[config.mk]
export PLATFORM = ihp-sg13g2
export DESIGN_NAME = conv_layer_scheduler
export DESIGN_NICKNAME = d
export VERILOG_FILES = /design/src/rtl/conv_layer_scheduler.sv
export SDC_FILE = /design/constraint.sdc
export NUM_CORES = 1
export LEC_CHECK = 0
export BUFFER_PORTS_ARGS = -buffer_cell sg13g2_buf_1
export CAP_MARGIN = 25
export CORE_UTILIZATION = 50
export DETAILED_ROUTE_END_ITERATION = 7
export PLACE_DENSITY = 0.74
export SLEW_MARGIN = 20
export SYNTH_ARGS = -nofsm -noshare
export SYNTH_HDL_FRONTEND = slang
export SYNTH_SLANG_ARGS = --single-unit
[constraint.sdc]
create_clock -name i_clk -period 2 [get_ports i_clk]
set_input_delay 0.5 -clock i_clk [delete_from_list [all_inputs] [get_ports i_clk]]
set_output_delay 0.5 -clock i_clk [all_outputs]
set_load 0.01 [all_outputs]
[src/rtl/conv_layer_scheduler.sv]
// conv_layer_scheduler: sequences input/weight loads, per-channel conv and per-channel result stores
// over a one-chunk-outstanding DMA command port. Define CONV_SCHED_CYCLE_CNT_EN to add the o_cycle_cnt busy counter.
module conv_layer_scheduler #(
  parameter int ADDR_WIDTH    = 15,
  parameter int IN_BASE       = 0,
  parameter int IN_BYTES      = 1024,
  parameter int WGT_BYTES     = 256,
  parameter int OUT_BASE      = 1280,
  parameter int OUT_CH_STRIDE = 288,
  parameter int N_CH          = 8,
  parameter int BURST         = 16
) (
  input  logic                     i_clk,
  input  logic                     i_rst,
  input  logic                     i_start,
  output logic                     o_busy,
  output logic                     o_finish,
  output logic                     o_err,
  output logic                     o_cmd_valid,
  input  logic                     i_cmd_ready,
  output logic                     o_cmd_write,
  output logic [ADDR_WIDTH-1:0]    o_cmd_addr,
  output logic [7:0]               o_cmd_len,
  input  logic                     i_cmd_done,
  input  logic                     i_cmd_err,
  output logic                     o_conv_start,
  output logic [$clog2(N_CH)-1:0]  o_conv_ch,
  input  logic                     i_conv_done
`ifdef CONV_SCHED_CYCLE_CNT_EN
  ,
  output logic [31:0]              o_cycle_cnt
`endif
);

  localparam int CH_W  = $clog2(N_CH);
  localparam int REM_W = ADDR_WIDTH + 1;

  typedef enum logic [2:0] {
    S_IDLE, S_LD_IN, S_LD_W, S_CONV, S_ST, S_DONE, S_ERR
  } state_t;

  state_t                r_state;
  logic [CH_W-1:0]       r_ch;
  logic [ADDR_WIDTH-1:0] r_addr;
  logic [ADDR_WIDTH-1:0] r_out_base;
  logic [REM_W-1:0]      r_rem;
  logic                  r_issue;
  logic                  r_outstanding;
  logic                  r_cmd_valid;
  logic                  r_cmd_write;
  logic [ADDR_WIDTH-1:0] r_cmd_addr;
  logic [7:0]            r_cmd_len;
  logic                  r_conv_start;
  logic                  r_busy;
  logic                  r_finish;
  logic                  r_err;
  logic [8:0]            w_beats;
  logic                  w_start_acc;

  assign w_beats     = (r_rem < REM_W'(BURST)) ? r_rem[8:0] : 9'(BURST);
  assign w_start_acc = i_start && (r_state == S_IDLE || r_state == S_DONE || r_state == S_ERR);

  // r_addr/r_rem describe the next chunk to issue; r_issue launches it one cycle after a phase load or cmd_done.
  always_ff @(posedge i_clk or posedge i_rst) begin
    if (i_rst) begin
      r_state       <= S_IDLE;
      r_ch          <= '0;
      r_addr        <= '0;
      r_out_base    <= '0;
      r_rem         <= '0;
      r_issue       <= 1'b0;
      r_outstanding <= 1'b0;
      r_cmd_valid   <= 1'b0;
      r_cmd_write   <= 1'b0;
      r_cmd_addr    <= '0;
      r_cmd_len     <= '0;
      r_conv_start  <= 1'b0;
      r_busy        <= 1'b0;
      r_finish      <= 1'b0;
      r_err         <= 1'b0;
    end else begin
      r_conv_start <= 1'b0;
      if (r_issue) begin
        r_issue     <= 1'b0;
        r_cmd_valid <= 1'b1;
        r_cmd_write <= (r_state == S_ST);
        r_cmd_addr  <= r_addr;
        r_cmd_len   <= 8'(w_beats - 9'd1);
        r_addr      <= r_addr + ADDR_WIDTH'(w_beats);
        r_rem       <= r_rem - REM_W'(w_beats);
      end
      if (r_cmd_valid && i_cmd_ready) begin
        r_cmd_valid   <= 1'b0;
        r_outstanding <= 1'b1;
      end
      case (r_state)
        S_IDLE, S_DONE, S_ERR: begin
          if (i_start) begin
            r_state    <= S_LD_IN;
            r_ch       <= '0;
            r_out_base <= ADDR_WIDTH'(OUT_BASE);
            r_addr     <= ADDR_WIDTH'(IN_BASE);
            r_rem      <= REM_W'(IN_BYTES);
            r_issue    <= 1'b1;
            r_busy     <= 1'b1;
            r_finish   <= 1'b0;
            r_err      <= 1'b0;
          end
        end
        S_LD_IN, S_LD_W, S_ST: begin
          if (r_outstanding && i_cmd_done) begin
            r_outstanding <= 1'b0;
            if (i_cmd_err) begin
              r_state  <= S_ERR;
              r_busy   <= 1'b0;
              r_finish <= 1'b1;
              r_err    <= 1'b1;
            end else if (r_rem != '0) begin
              r_issue <= 1'b1;
            end else if (r_state == S_LD_IN) begin
              r_state <= S_LD_W;
              r_addr  <= ADDR_WIDTH'(IN_BASE + IN_BYTES);
              r_rem   <= REM_W'(WGT_BYTES);
              r_issue <= 1'b1;
            end else if (r_state == S_LD_W) begin
              r_state      <= S_CONV;
              r_conv_start <= 1'b1;
            end else if (r_ch == CH_W'(N_CH - 1)) begin
              r_state  <= S_DONE;
              r_busy   <= 1'b0;
              r_finish <= 1'b1;
            end else begin
              r_state      <= S_CONV;
              r_ch         <= r_ch + CH_W'(1);
              r_out_base   <= r_out_base + ADDR_WIDTH'(OUT_CH_STRIDE);
              r_conv_start <= 1'b1;
            end
          end
        end
        S_CONV: begin
          // conv_done coinciding with the conv_start pulse belongs to nothing we asked for
          if (!r_conv_start && i_conv_done) begin
            r_state <= S_ST;
            r_addr  <= r_out_base;
            r_rem   <= REM_W'(OUT_CH_STRIDE);
            r_issue <= 1'b1;
          end
        end
        default: r_state <= S_IDLE;
      endcase
    end
  end

`ifdef CONV_SCHED_CYCLE_CNT_EN
  logic [31:0] r_cycle_cnt;

  always_ff @(posedge i_clk or posedge i_rst) begin
    if (i_rst)
      r_cycle_cnt <= '0;
    else if (w_start_acc)
      r_cycle_cnt <= '0;
    else if (r_busy && r_cycle_cnt != 32'hFFFF_FFFF)
      r_cycle_cnt <= r_cycle_cnt + 32'd1;
  end

  assign o_cycle_cnt = r_cycle_cnt;
`endif

  assign o_busy       = r_busy;
  assign o_finish     = r_finish;
  assign o_err        = r_err;
  assign o_cmd_valid  = r_cmd_valid;
  assign o_cmd_write  = r_cmd_write;
  assign o_cmd_addr   = r_cmd_addr;
  assign o_cmd_len    = r_cmd_len;
  assign o_conv_start = r_conv_start;
  assign o_conv_ch    = r_ch;

endmodule
[ihp-sg13g2_excerpts/config.mk]
# Some lines of ihp-sg13g2/config.mk
# The design's config.mk overrides what is set with ?=.
export DONT_USE_CELLS += \
sg13g2_lgcp_1 \
sg13g2_sighold \
sg13g2_slgcp_1 \
sg13g2_dfrbp_2
export MIN_ROUTING_LAYER    ?= Metal2
export MAX_ROUTING_LAYER    ?= Metal5
[ihp-sg13g2_excerpts/tech.lef]
# Some lines of ihp-sg13g2/lef/sg13g2_tech.lef
LAYER Metal1
  TYPE ROUTING ;
  DIRECTION HORIZONTAL ;
  PITCH 0.42 ;
  WIDTH 0.16 ;
END Metal1
LAYER Metal2
  TYPE ROUTING ;
  DIRECTION VERTICAL ;
  PITCH 0.48 ;
  WIDTH 0.20 ;
END Metal2
LAYER Metal3
  TYPE ROUTING ;
  DIRECTION HORIZONTAL ;
  PITCH 0.42 ;
  WIDTH 0.20 ;
END Metal3
LAYER Metal4
  TYPE ROUTING ;
  DIRECTION VERTICAL ;
  PITCH 0.48 ;
  WIDTH 0.20 ;
END Metal4
LAYER Metal5
  TYPE ROUTING ;
  DIRECTION HORIZONTAL ;
  PITCH 0.42 ;
  WIDTH 0.20 ;
END Metal5
# Some lines of ihp-sg13g2/lef/sg13g2_stdcell.lef
SITE CoreSite
  CLASS CORE ;
  SIZE 0.48 BY 3.78 ;
END CoreSite
[ihp-sg13g2_excerpts/setRC.tcl]
# Some lines of ihp-sg13g2/setRC.tcl
# Resistance in kohm and capacitance in pF, per um of wire. Final timing uses extracted values instead.
set_layer_rc -layer Metal2 -resistance 2.53519E-03 -capacitance 1.69121E-04
set_layer_rc -layer Metal3 -resistance 1.54329E-03 -capacitance 1.82832E-04
set_layer_rc -layer Metal4 -resistance 6.31424E-04 -capacitance 1.66454E-04
set_layer_rc -layer Metal5 -resistance 6.84051E-04 -capacitance 8.57431E-05
set_wire_rc -signal -resistance 2.07259E-03 -capacitance 1.73072E-04
set_wire_rc -clock -resistance 2.48603E-03 -capacitance 1.44812E-04
[ihp-sg13g2_excerpts/cells.lib]
/* An excerpt, not the whole library; the values are those that the flow read. It holds, for a
   selection of cell families, the type with the most total area after synthesis of the first run.
   Some cells of the worst setup path after layout of the first run are included. Delay tables are
   given for some arcs of that path, cut to the rows and columns near its slews and loads. Of an
   arc's conditions, only those that set its delay on the path are kept. Further tables are
   examples, with their first few index points only. Everything else is left out. */
/* ihp-sg13g2/lib/sg13g2_stdcell_typ_1p20V_25C.lib */
library (sg13g2_stdcell_typ_1p20V_25C) {
  delay_model : table_lookup;
  capacitive_load_unit (1,pf);
  leakage_power_unit : "1pW";
  time_unit : "1ns";
  voltage_unit : "1V";
  nom_temperature : 25;
  nom_voltage : 1.2;
  operating_conditions (sg13g2_stdcell_typ_1p20V_25C) {
    process : 1;
    temperature : 25;
    voltage : 1.2;
  }
  lu_table_template (TIMING_DELAY_7x7ds1) {
    variable_1 : input_net_transition;
    variable_2 : total_output_net_capacitance;
  }
  power_lut_template (passive_POWER_7x1ds1) {
    variable_1 : input_transition_time;
  }
  cell (sg13g2_buf_1) {
    area : 7.2576;
    pin (X) {
      direction : "output";
      function : "A";
      timing () {
        related_pin : "A";
        timing_sense : positive_unate;
        timing_type : combinational;
        cell_fall (TIMING_DELAY_7x7ds1) {
          index_1 ("0.0186, 0.0966, 0.174");
          index_2 ("0.0234, 0.039");
          values ( \
            "0.107891, 0.142774", \
            "0.142136, 0.177085", \
            "0.163464, 0.198522" \
          );
        }
      }
    }
    pin (A) {
      direction : "input";
      capacitance : 0.00226339;
    }
  }
  cell (sg13g2_dfrbpq_1) {
    area : 48.9888;
    cell_leakage_power : 510.516;
    pin (Q) {
      direction : "output";
      function : "IQ";
      timing () {
        related_pin : "CLK";
        timing_sense : non_unate;
        timing_type : rising_edge;
        cell_fall (TIMING_DELAY_7x7ds1) {
          index_1 ("0.0186, 0.0966, 0.174");
          index_2 ("0.0234, 0.039");
          values ( \
            "0.209118, 0.243731", \
            "0.246853, 0.281603", \
            "0.272107, 0.306819" \
          );
        }
      }
    }
    pin (CLK) {
      direction : "input";
      capacitance : 0.00276968;
      internal_power () {
        rise_power (passive_POWER_7x1ds1) {
          index_1 ("0.0186, 0.0966");
          values ( \
            "0.0110468, 0.0106605" \
          );
        }
      }
    }
    pin (D) {
      direction : "input";
      capacitance : 0.00141962;
    }
    pin (RESET_B) {
      direction : "input";
      capacitance : 0.00508666;
    }
    ff (IQ,IQN) {
      clear : "RESET_B'";
      clocked_on : "CLK";
      next_state : "D";
    }
  }
  cell (sg13g2_mux2_1) {
    area : 18.144;
    cell_leakage_power : 246.339;
    pin (X) {
      direction : "output";
      function : "(!S*A0)+(S*A1)";
    }
    pin (A0) {
      direction : "input";
      capacitance : 0.00278055;
    }
    pin (A1) {
      direction : "input";
      capacitance : 0.00288461;
    }
    pin (S) {
      direction : "input";
      capacitance : 0.00505031;
    }
  }
  cell (sg13g2_nand4_1) {
    area : 10.8864;
    pin (Y) {
      direction : "output";
      function : "!(A*B*C*D)";
      timing () {
        related_pin : "B";
        timing_sense : negative_unate;
        timing_type : combinational;
        cell_fall (TIMING_DELAY_7x7ds1) {
          index_1 ("0.0966, 0.174, 0.3294");
          index_2 ("0.001, 0.0234, 0.039");
          values ( \
            "0.0971045, 0.281225, 0.404159", \
            "0.115536, 0.311595, 0.435433", \
            "0.142168, 0.366828, 0.495835" \
          );
        }
      }
    }
    pin (A) {
      direction : "input";
      capacitance : 0.00287103;
    }
    pin (B) {
      direction : "input";
      capacitance : 0.00301034;
    }
    pin (C) {
      direction : "input";
      capacitance : 0.00302907;
    }
    pin (D) {
      direction : "input";
      capacitance : 0.00299934;
    }
  }
  cell (sg13g2_nor2_1) {
    area : 7.2576;
    pin (Y) {
      direction : "output";
      function : "!(A+B)";
      timing () {
        related_pin : "B";
        timing_sense : negative_unate;
        timing_type : combinational;
        cell_fall (TIMING_DELAY_7x7ds1) {
          index_1 ("0.0186, 0.0966");
          index_2 ("0.001, 0.0234, 0.039");
          values ( \
            "0.0219387, 0.0737406, 0.108211", \
            "0.0431965, 0.119781, 0.157191" \
          );
        }
      }
    }
    pin (A) {
      direction : "input";
      capacitance : 0.00304068;
    }
    pin (B) {
      direction : "input";
      capacitance : 0.00291906;
    }
  }
  cell (sg13g2_nor4_2) {
    area : 21.7728;
    pin (Y) {
      direction : "output";
      function : "!(A+B+C+D)";
      timing () {
        related_pin : "B";
        timing_sense : negative_unate;
        timing_type : combinational;
        cell_rise (TIMING_DELAY_7x7ds1) {
          index_1 ("0.0186, 0.0966, 0.174");
          index_2 ("0.001, 0.0468");
          values ( \
            "0.106402, 0.381209", \
            "0.131772, 0.407908", \
            "0.148284, 0.429142" \
          );
        }
      }
    }
    pin (A) {
      direction : "input";
      capacitance : 0.00575888;
    }
    pin (B) {
      direction : "input";
      capacitance : 0.00571716;
    }
    pin (C) {
      direction : "input";
      capacitance : 0.00567206;
    }
    pin (D) {
      direction : "input";
      capacitance : 0.00553397;
    }
  }
  cell (sg13g2_o21ai_1) {
    area : 9.072;
    cell_leakage_power : 126.64;
    pin (Y) {
      direction : "output";
      function : "!((A1+A2)*B1)";
    }
    pin (A1) {
      direction : "input";
      capacitance : 0.00337155;
    }
    pin (A2) {
      direction : "input";
      capacitance : 0.0033406;
    }
    pin (B1) {
      direction : "input";
      capacitance : 0.00320963;
    }
  }
  cell (sg13g2_or4_1) {
    area : 14.5152;
    pin (X) {
      direction : "output";
      function : "(A+B+C+D)";
      timing () {
        related_pin : "C";
        timing_sense : positive_unate;
        timing_type : combinational;
        cell_fall (TIMING_DELAY_7x7ds1) {
          index_1 ("0.0186, 0.0966");
          index_2 ("0.001, 0.0234, 0.039");
          values ( \
            "0.166238, 0.252877, 0.294672", \
            "0.191865, 0.279143, 0.320768" \
          );
        }
      }
    }
    pin (A) {
      direction : "input";
      capacitance : 0.00258785;
    }
    pin (B) {
      direction : "input";
      capacitance : 0.00249715;
    }
    pin (C) {
      direction : "input";
      capacitance : 0.00246439;
    }
    pin (D) {
      direction : "input";
      capacitance : 0.00238229;
    }
  }
  cell (sg13g2_xnor2_1) {
    area : 14.5152;
    pin (Y) {
      direction : "output";
      function : "!(A^B)";
      timing () {
        related_pin : "B";
        timing_sense : positive_unate;
        timing_type : combinational;
        when : "A";
        cell_rise (TIMING_DELAY_7x7ds1) {
          index_1 ("0.0966, 0.174");
          index_2 ("0.001, 0.0234");
          values ( \
            "0.100331, 0.168662", \
            "0.121679, 0.190904" \
          );
        }
      }
    }
    pin (A) {
      direction : "input";
      capacitance : 0.00562179;
    }
    pin (B) {
      direction : "input";
      capacitance : 0.00508831;
    }
  }
}
# Use of the excerpt's cells after synthesis of the first run

Instances and area:

| cell type                     | count | area (µm²) |
|---|---|---|
| dfrbpq_1                      | 75    | 3674.2 |
| mux2_1                        | 20    | 362.9 |
| o21ai_1                       | 40    | 362.9 |
| nor2_1                        | 47    | 341.1 |
| xnor2_1                       | 19    | 275.8 |
| buf_1                         | 19    | 137.9 |
| nor4_2                        | 6     | 130.6 |
| nand4_1                       | 4     | 43.5 |
| or4_1                         | 3     | 43.5 |
| types not in the excerpt (22) | 186   | 1752.5 |
| all cells                     | 419   | 7125.0 |

# Cell delays on the worst setup path of the routed design of the first run

Loads are pin plus wire capacitance. Wire resistance can move a delay away from a plain table lookup.

Kind: register -> register
Launch clock arrival: 0.3291 ns

Arcs:

| cell type | pins   | edges      | wire delay to the input (ns) | input slew (ns) | output load (pF) | cell delay (ns) | output arrival (ns) |
|---|---|---|---|---|---|---|---|
| dfrbpq_1  | CLK->Q | rise->fall | 0.0000                       | 0.0343          | 0.0267           | 0.2238          | 0.5529 |
| or4_1     | C->X   | fall->fall | 0.0002                       | 0.0874          | 0.0113           | 0.2287          | 0.7818 |
| nor4_2    | B->Y   | fall->rise | 0.0001                       | 0.0672          | 0.0269           | 0.2778          | 1.0597 |
| nand4_1   | B->Y   | rise->fall | 0.0003                       | 0.2748          | 0.0062           | 0.1830          | 1.2429 |
| buf_1     | A->X   | fall->fall | 0.0001                       | 0.1313          | 0.0322           | 0.1713          | 1.4143 |
| buf_1     | A->X   | fall->fall | 0.0002                       | 0.1059          | 0.0293           | 0.1577          | 1.5722 |
| nor4_2    | B->Y   | fall->rise | 0.0002                       | 0.0969          | 0.0065           | 0.1650          | 1.7373 |
| xnor2_1   | B->Y   | rise->rise | 0.0001                       | 0.1233          | 0.0064           | 0.1241          | 1.8615 |
| nor2_1    | B->Y   | rise->fall | 0.0001                       | 0.0945          | 0.0051           | 0.0566          | 1.9181 |

Arrival time: 1.9181 ns
Required time: 2.2115 ns
Setup slack: 0.2933 ns

==> run metrics, run 1 <==
Final Max Slew Viols 0; DP Wirelength 8620 um; mapped cell area 7130 um2; chip height 154 um; worst endpoint required time 2210 ps; RSZ-0062 raised after global routing false; CP max FO 7; well tap count 0; routed vias/inst 6.35; Max Clock Skew 7.23 ps; crit path DAT 1920 ps; share of post-route cells with drive strength above 1 5.14%; number of port buffers 38; maxcap violations 0; pins over their fanout limit 1; Final setup viols 0; Clock Power Share 20.0%; Setup WS post-layout 293 ps; setup TNS 0 ps; # H-tree levels 4; router iterations before antenna repair 4; Setup crit start kind flip-flop; clock sink total 75; worst min path class flip-flop to flip-flop; Syn Nets 426; area grow syn2layout 10.0%; Cell variety after synth 31; Congestion Overflow GR 0; initial drt markers 272; Initial Util 51.1%; switching pwr 1.36 mW; Metal4 WL 373 um; cell row count 31; Seq cells post-synth 75; Gate power share 26.4%; Metal3 routed WL 5040 um; GRT Overall Usage 7.01%; Post-Place Setup Slack 279 ps; sequential cell fraction of total power 53.7%; Routability Congestion 0.483; Mean Syn Cell Area 17.0 um2; LEAKAGE 413 nW; Gates resized, CTS repair 0; Seq/Total Area, Yosys 51.6%; final hold vios 0; total number of vias 3084; Setup crit end kind flip-flop; Yosys Warn Count 1; fmax 0.586 GHz; Post-CTS Setup Bufs 0; period utilization 85.3%; status finished, violations left; CTS buffer count 17; # DRC 0; largest net degree at the start of global routing 17; Cells after Synth 419; failing checks fanout limit; global-route wire length before repair 19400 um; fin crit period 1710 ps; Synth Flop Type dfrbpq_1; CORE AREA 13900 um2; clock tree buffer depth 2; # diodes 0; Sw Share 27.2%; Slew HR 84.5%; Post-Route WL 11400 um; Clock Tree Root buf_4; hold buffers post-CTS 0; antenna violations before repair 0; Finished Layout Cells 486; vias in the first global route 3185; ANT nets after route 0; Total Power 5.00 mW; Worst-Skew Late Latency 330 ps; wl on Metal2 5980 um; clock slew at reported path FFs 30 ps; die footprint 23800 um2; maximum vdd drop 7.46 mV; Internal 3.64 mW; Worst Tran Pin Value 388 ps; routed length per placed instance 23.4 um; Die Wd 154 um; CTS tree done; Top Ports 39; dpl cells 464; Power per Cell Area 637 nW/um2; Finished Core Util 56.2%; critical path class flip-flop to flip-flop; nets@finish 490
## synth_stat cells (3+ instances only)
| cell | instances | area [um2] |
|---|---|---|
| a22oi_1 | 5 | 54.2 |
| and2_1 | 14 | 127 |
| mux2_1 | 20 | 363 |
| inv_1 | 24 | 131 |
| nor4_1 | 3 | 32.7 |
| dfrbpq_1 | 75 | 3670 |
| buf_2 | 5 | 45.4 |
| nor2b_1 | 8 | 72.6 |
| nand2b_1 | 8 | 72.6 |
| nor2_1 | 47 | 341 |
| xnor2_1 | 19 | 276 |
| nor3_1 | 16 | 145 |
| a221oi_1 | 3 | 43.5 |
| or4_1 | 3 | 43.5 |
| a21oi_1 | 19 | 172 |
| nand4_1 | 4 | 43.5 |
| and4_1 | 4 | 58.1 |
| nor4_2 | 6 | 131 |
| xor2_1 | 16 | 232 |
| nand2_1 | 28 | 203 |
| o21ai_1 | 40 | 363 |
| a21o_1 | 3 | 38.1 |
| or2_1 | 4 | 36.3 |
| buf_1 | 19 | 138 |
| and3_1 | 4 | 50.8 |
| nand3_1 | 15 | 136 |
## logic make-up after synthesis
logic type / Yosys count / synth area share [%]
AO/OA/AOI/OAI: 70 / 9.42
buffers and inverters: 50 / 4.94
flip-flops: 75 / 51.6
multiplexers: 20 / 5.09
XOR/XNOR: 35 / 7.13
AND/OR/NAND/NOR: 169 / 21.8
## area by class of cell
type                       instances  area [um2]
timing repair buffer              71         515
clock buffer                      17         392
sequential                        75        3670
fill                             786        6110
inverter                          24         132
multi-input combinational        294        3100
clock inverter                     5        27.2
## per-layer routing
metal	part of all wire [%]	vias up	track usage (%)
Metal4	3.3	0	0
Metal3	44	68	10.6
Metal2	52	1407	18.3
Metal1	-	1609	-
Metal5	0	-	0
## power groups by stage
stage | Clock [mW] | Combinational [mW] | Sequential [mW]
after global routing | 1.09 | 1.48 | 2.72
after floorplan | 0 | 1.02 | 2.66
after CTS | 1.02 | 1.33 | 2.68
after detailed placement | 0 | 1.31 | 2.70
after global placement | 0 | 1.30 | 2.69
final | 0.998 | 1.32 | 2.68
## path summary, 6_finish.rpt
check	from	to	slack (ps)	cells after the start
max in group asynchronous	i_rst	o_cmd_len[1]	1090	4
min in group asynchronous	i_rst	o_busy	580	3
hold reg to reg	r_rem[15]	r_rem[15]	280	1
setup reg to reg	r_rem[8]	r_out_base[12]	290	8
setup / recovery	r_rem[8]	r_out_base[12]	290	8
hold / removal	r_rem[15]	r_rem[15]	280	1
## layout by cell type, fill, tap and decap left out, drive strengths merged, types with 4 or more instances in the layout
cell type,instances
nor2b,9
o21ai,40
dfrbpq,75
nor2,47
a21oi,19
xor2,16
and3,4
nor3,16
nand3,15
nand2,28
nand2b,8
nor4,9
inv,29
mux2,20
and4,4
buf,88
xnor2,19
nand4,4
or2,4
and2,14
a22oi,5
## worst max-delay path: stages (launching register included)
cell and delay, ps:
dfrbpq_1 220, or4_1 230, nor4_2 280, nand4_1 180, buf_1 170, buf_1 160, nor4_2 160, xnor2_1 120
nor2_1 60
## sequential cells by signal (all words and copies together) (netlist names)
name	flops
o_err	1
o_busy	1
r_addr	15
o_conv_start	1
r_state	3
o_cmd_write	1
r_out_base	10
r_outstanding	1
o_conv_ch	3
o_cmd_addr	15
r_issue	1
r_rem	16
o_cmd_len	5
o_finish	1
o_cmd_valid	1
## metrics by stage
step	hold WS, ps	cell area, um2
floorplan	257	7130
global placement	274	7420
detailed placement	278	7420
CTS	287	7840
global route	297	7840
finish	282	7840
Power figures use the tool's default switching activity.
==> run 2: changes to the inputs <==
--- a/config.mk
+++ b/config.mk
@@ -7,9 +7,9 @@
 export LEC_CHECK = 0
 export BUFFER_PORTS_ARGS = -buffer_cell sg13g2_buf_1
 export CAP_MARGIN = 25
-export CORE_UTILIZATION = 50
+export CORE_UTILIZATION = 53
 export DETAILED_ROUTE_END_ITERATION = 7
-export PLACE_DENSITY = 0.74
+export PLACE_DENSITY = 0.78
 export SLEW_MARGIN = 20
 export SYNTH_ARGS = -nofsm -noshare
 export SYNTH_HDL_FRONTEND = slang
==> run metrics, run 2 (same netlist as run 1, synthesis figures left out) <==
Sw Share 27.4% (+0.18 points); Power per Cell Area 641 nW/um2 (+0.48%); Max Clock Skew 7.15 ps (-0.0857 ps); maximum vdd drop 4.74 mV (-36%); crit path DAT 2000 ps (+80 ps); ANT nets after route 0 (unchanged); critical path class flip-flop to flip-flop; Internal 3.65 mW (+0.23%); Gate power share 26.4% (about the same); Worst path max stage delay 350 ps (+70 ps); clock slew at reported path FFs 30 ps (about the same); commonest cells after routing, fill and taps aside 75 x dfrbpq_1, 64 x buf_1, 47 x nor2_1, 40 x o21ai_1; area grow syn2layout 10.0% (unchanged); routed vias/inst 6.27 (-1.2%); Worst Tran Pin Value 427 ps (+38.5 ps); switching pwr 1.38 mW (+1.2%); cell area after layout 7840 um2 (unchanged); Setup crit start kind flip-flop; max reg flops 16 (unchanged); Worst-Skew Late Latency 330 ps (about the same); Initial Util 54.3% (+3.2 points); nets@finish 488 (-0.41%); clock sink total 75 (unchanged); initial drt markers 177 (-35%); die footprint 22800 um2 (-4.4%); status finished, violations left; commonest non-fill, non-tap cell in the layout dfrbpq_1; sequential cell fraction of total power 53.7% (about the same); maxcap violations 0 (unchanged); setup TNS 0 ps (unchanged); CTS buffer count 17 (unchanged); RSZ-0062 raised after global routing false; Crit-path slowest cell nor4_2; fmax 0.559 GHz (-4.6%); CTS tree done; hold buffers post-CTS 0 (unchanged); well tap count 0 (unchanged); worst endpoint required time 2210 ps (about the same); pins over their fanout limit 1 (unchanged); Post-CTS Setup Bufs 0 (unchanged); DP Wirelength 8890 um (+3.1%); clock tree buffer depth 2 (unchanged); Gates resized, CTS repair 0 (unchanged); LEAKAGE 371 nW (-10%); worst min path class flip-flop to flip-flop; vias in the first global route 3151 (-1.1%); CP max FO 8 (+1); Clock Tree Root buf_4; number of port buffers 38 (unchanged); failing checks fanout limit; Multi-input gate area 3100 um2 (unchanged); fin crit period 1790 ps (+83.1 ps); register area 3670 um2 (unchanged); crit path cell chain or4_1 -> nor4_2 -> nand4_1 -> buf_1 -> nor4_2 -> xnor2_1 -> nor2_1; total number of vias 3035 (-1.6%); Routability Congestion 0.495 (+2.5%); router iterations before antenna repair 4 (unchanged); period utilization 89.5% (+4.2 points); CP top delay family simple AND/OR/NAND/NOR gates; area of placed instances 7420 um2 (unchanged); CORE AREA 13100 um2 (-6.0%); global-route wire length before repair 19400 um (-0.22%); crit-path most repeated cell nor4_2; Post-Route WL 11700 um (+2.3%); Hold Slack 290 ps (+8.19 ps); # DRC 0 (unchanged); Final setup viols 0 (unchanged); Top reg by flops r_rem; Congestion Overflow GR 0 (unchanged); Die Wd 151 um (-2.2%); cell row count 30 (-3.2%); Final Max Slew Viols 0 (unchanged); # diodes 0 (unchanged); routed length per placed instance 24.1 um (+2.7%); final hold vios 0 (unchanged); Slew HR 83.0% (-1.5 points); # H-tree levels 4 (unchanged); Clock Power Share 19.9% (about the same); GRT Overall Usage 7.44% (+0.43 points); largest net degree at the start of global routing 17 (unchanged); antenna violations before repair 0 (unchanged); Top Ports 39 (unchanged); share of post-route cells with drive strength above 1 6.20% (+1.1 points); Setup crit end kind flip-flop; chip height 151 um (-2.2%); WP buf/inv 1 (-1); fillcell total 673 (-14%)
## run 2: through the flow
stage               setup slack (ps)  cells  utilization [%]  total power [mW]
CTS                              207    484             59.8              5.04
global placement                 306    462             56.6              3.98
finish                           210    484             59.8              5.02
global route                    12.4    484             59.8              5.30
detailed placement               223    462             56.6              4.03
floorplan                        608    419                -              3.69
## run 2: final cells by class
type	instances	area share, %
flip-flops and latches	75	46.9
inverters	24	1.69
multi-input cells	294	39.5
repair buffers	69	6.57
clock buffers	17	5.00
clock inverters	5	0.347
## run 2: path summary, 6_finish.rpt
check,from,end,slack [ps],cells past startpoint
setup / recovery,r_rem[8],r_out_base[12],210,7
hold / removal,o_cmd_addr[4],o_cmd_addr[4],290,2
setup reg to reg,r_rem[8],r_out_base[12],210,7
hold reg to reg,o_cmd_addr[4],o_cmd_addr[4],290,2
max in group asynchronous,i_rst,r_rem[13],1020,5
min in group asynchronous,i_rst,o_cmd_addr[4],440,2
## run 2: power groups by stage
stage / registers [mW] / clock network (mW) / logic, mW
2_1_floorplan: 2.66 / 0 / 1.02
3_3_place_gp: 2.70 / 0 / 1.28
3_5_place_dp: 2.72 / 0 / 1.31
4_1_cts: 2.70 / 1.02 / 1.33
5_1_grt: 2.73 / 1.08 / 1.48
6_report: 2.70 / 1.00 / 1.32
## run 2: metal layers
metal / global-route usage (%) / routed length [um] / vias to the layer above
Metal1: - / - / 1605
Metal2: 19.2 / 6450 / 1374
Metal3: 11.4 / 5000 / 56
Metal4: 0 / 201 / 0
Metal5: 0 / 0 / -
## run 2: worst register-to-register path: stages (launching register included)
cell and delay [ps]:
dfrbpq_1 230, or4_1 220, nor4_2 350, nand4_1 290, buf_1 230, nor4_2 180
xnor2_1 120, nor2_1 40
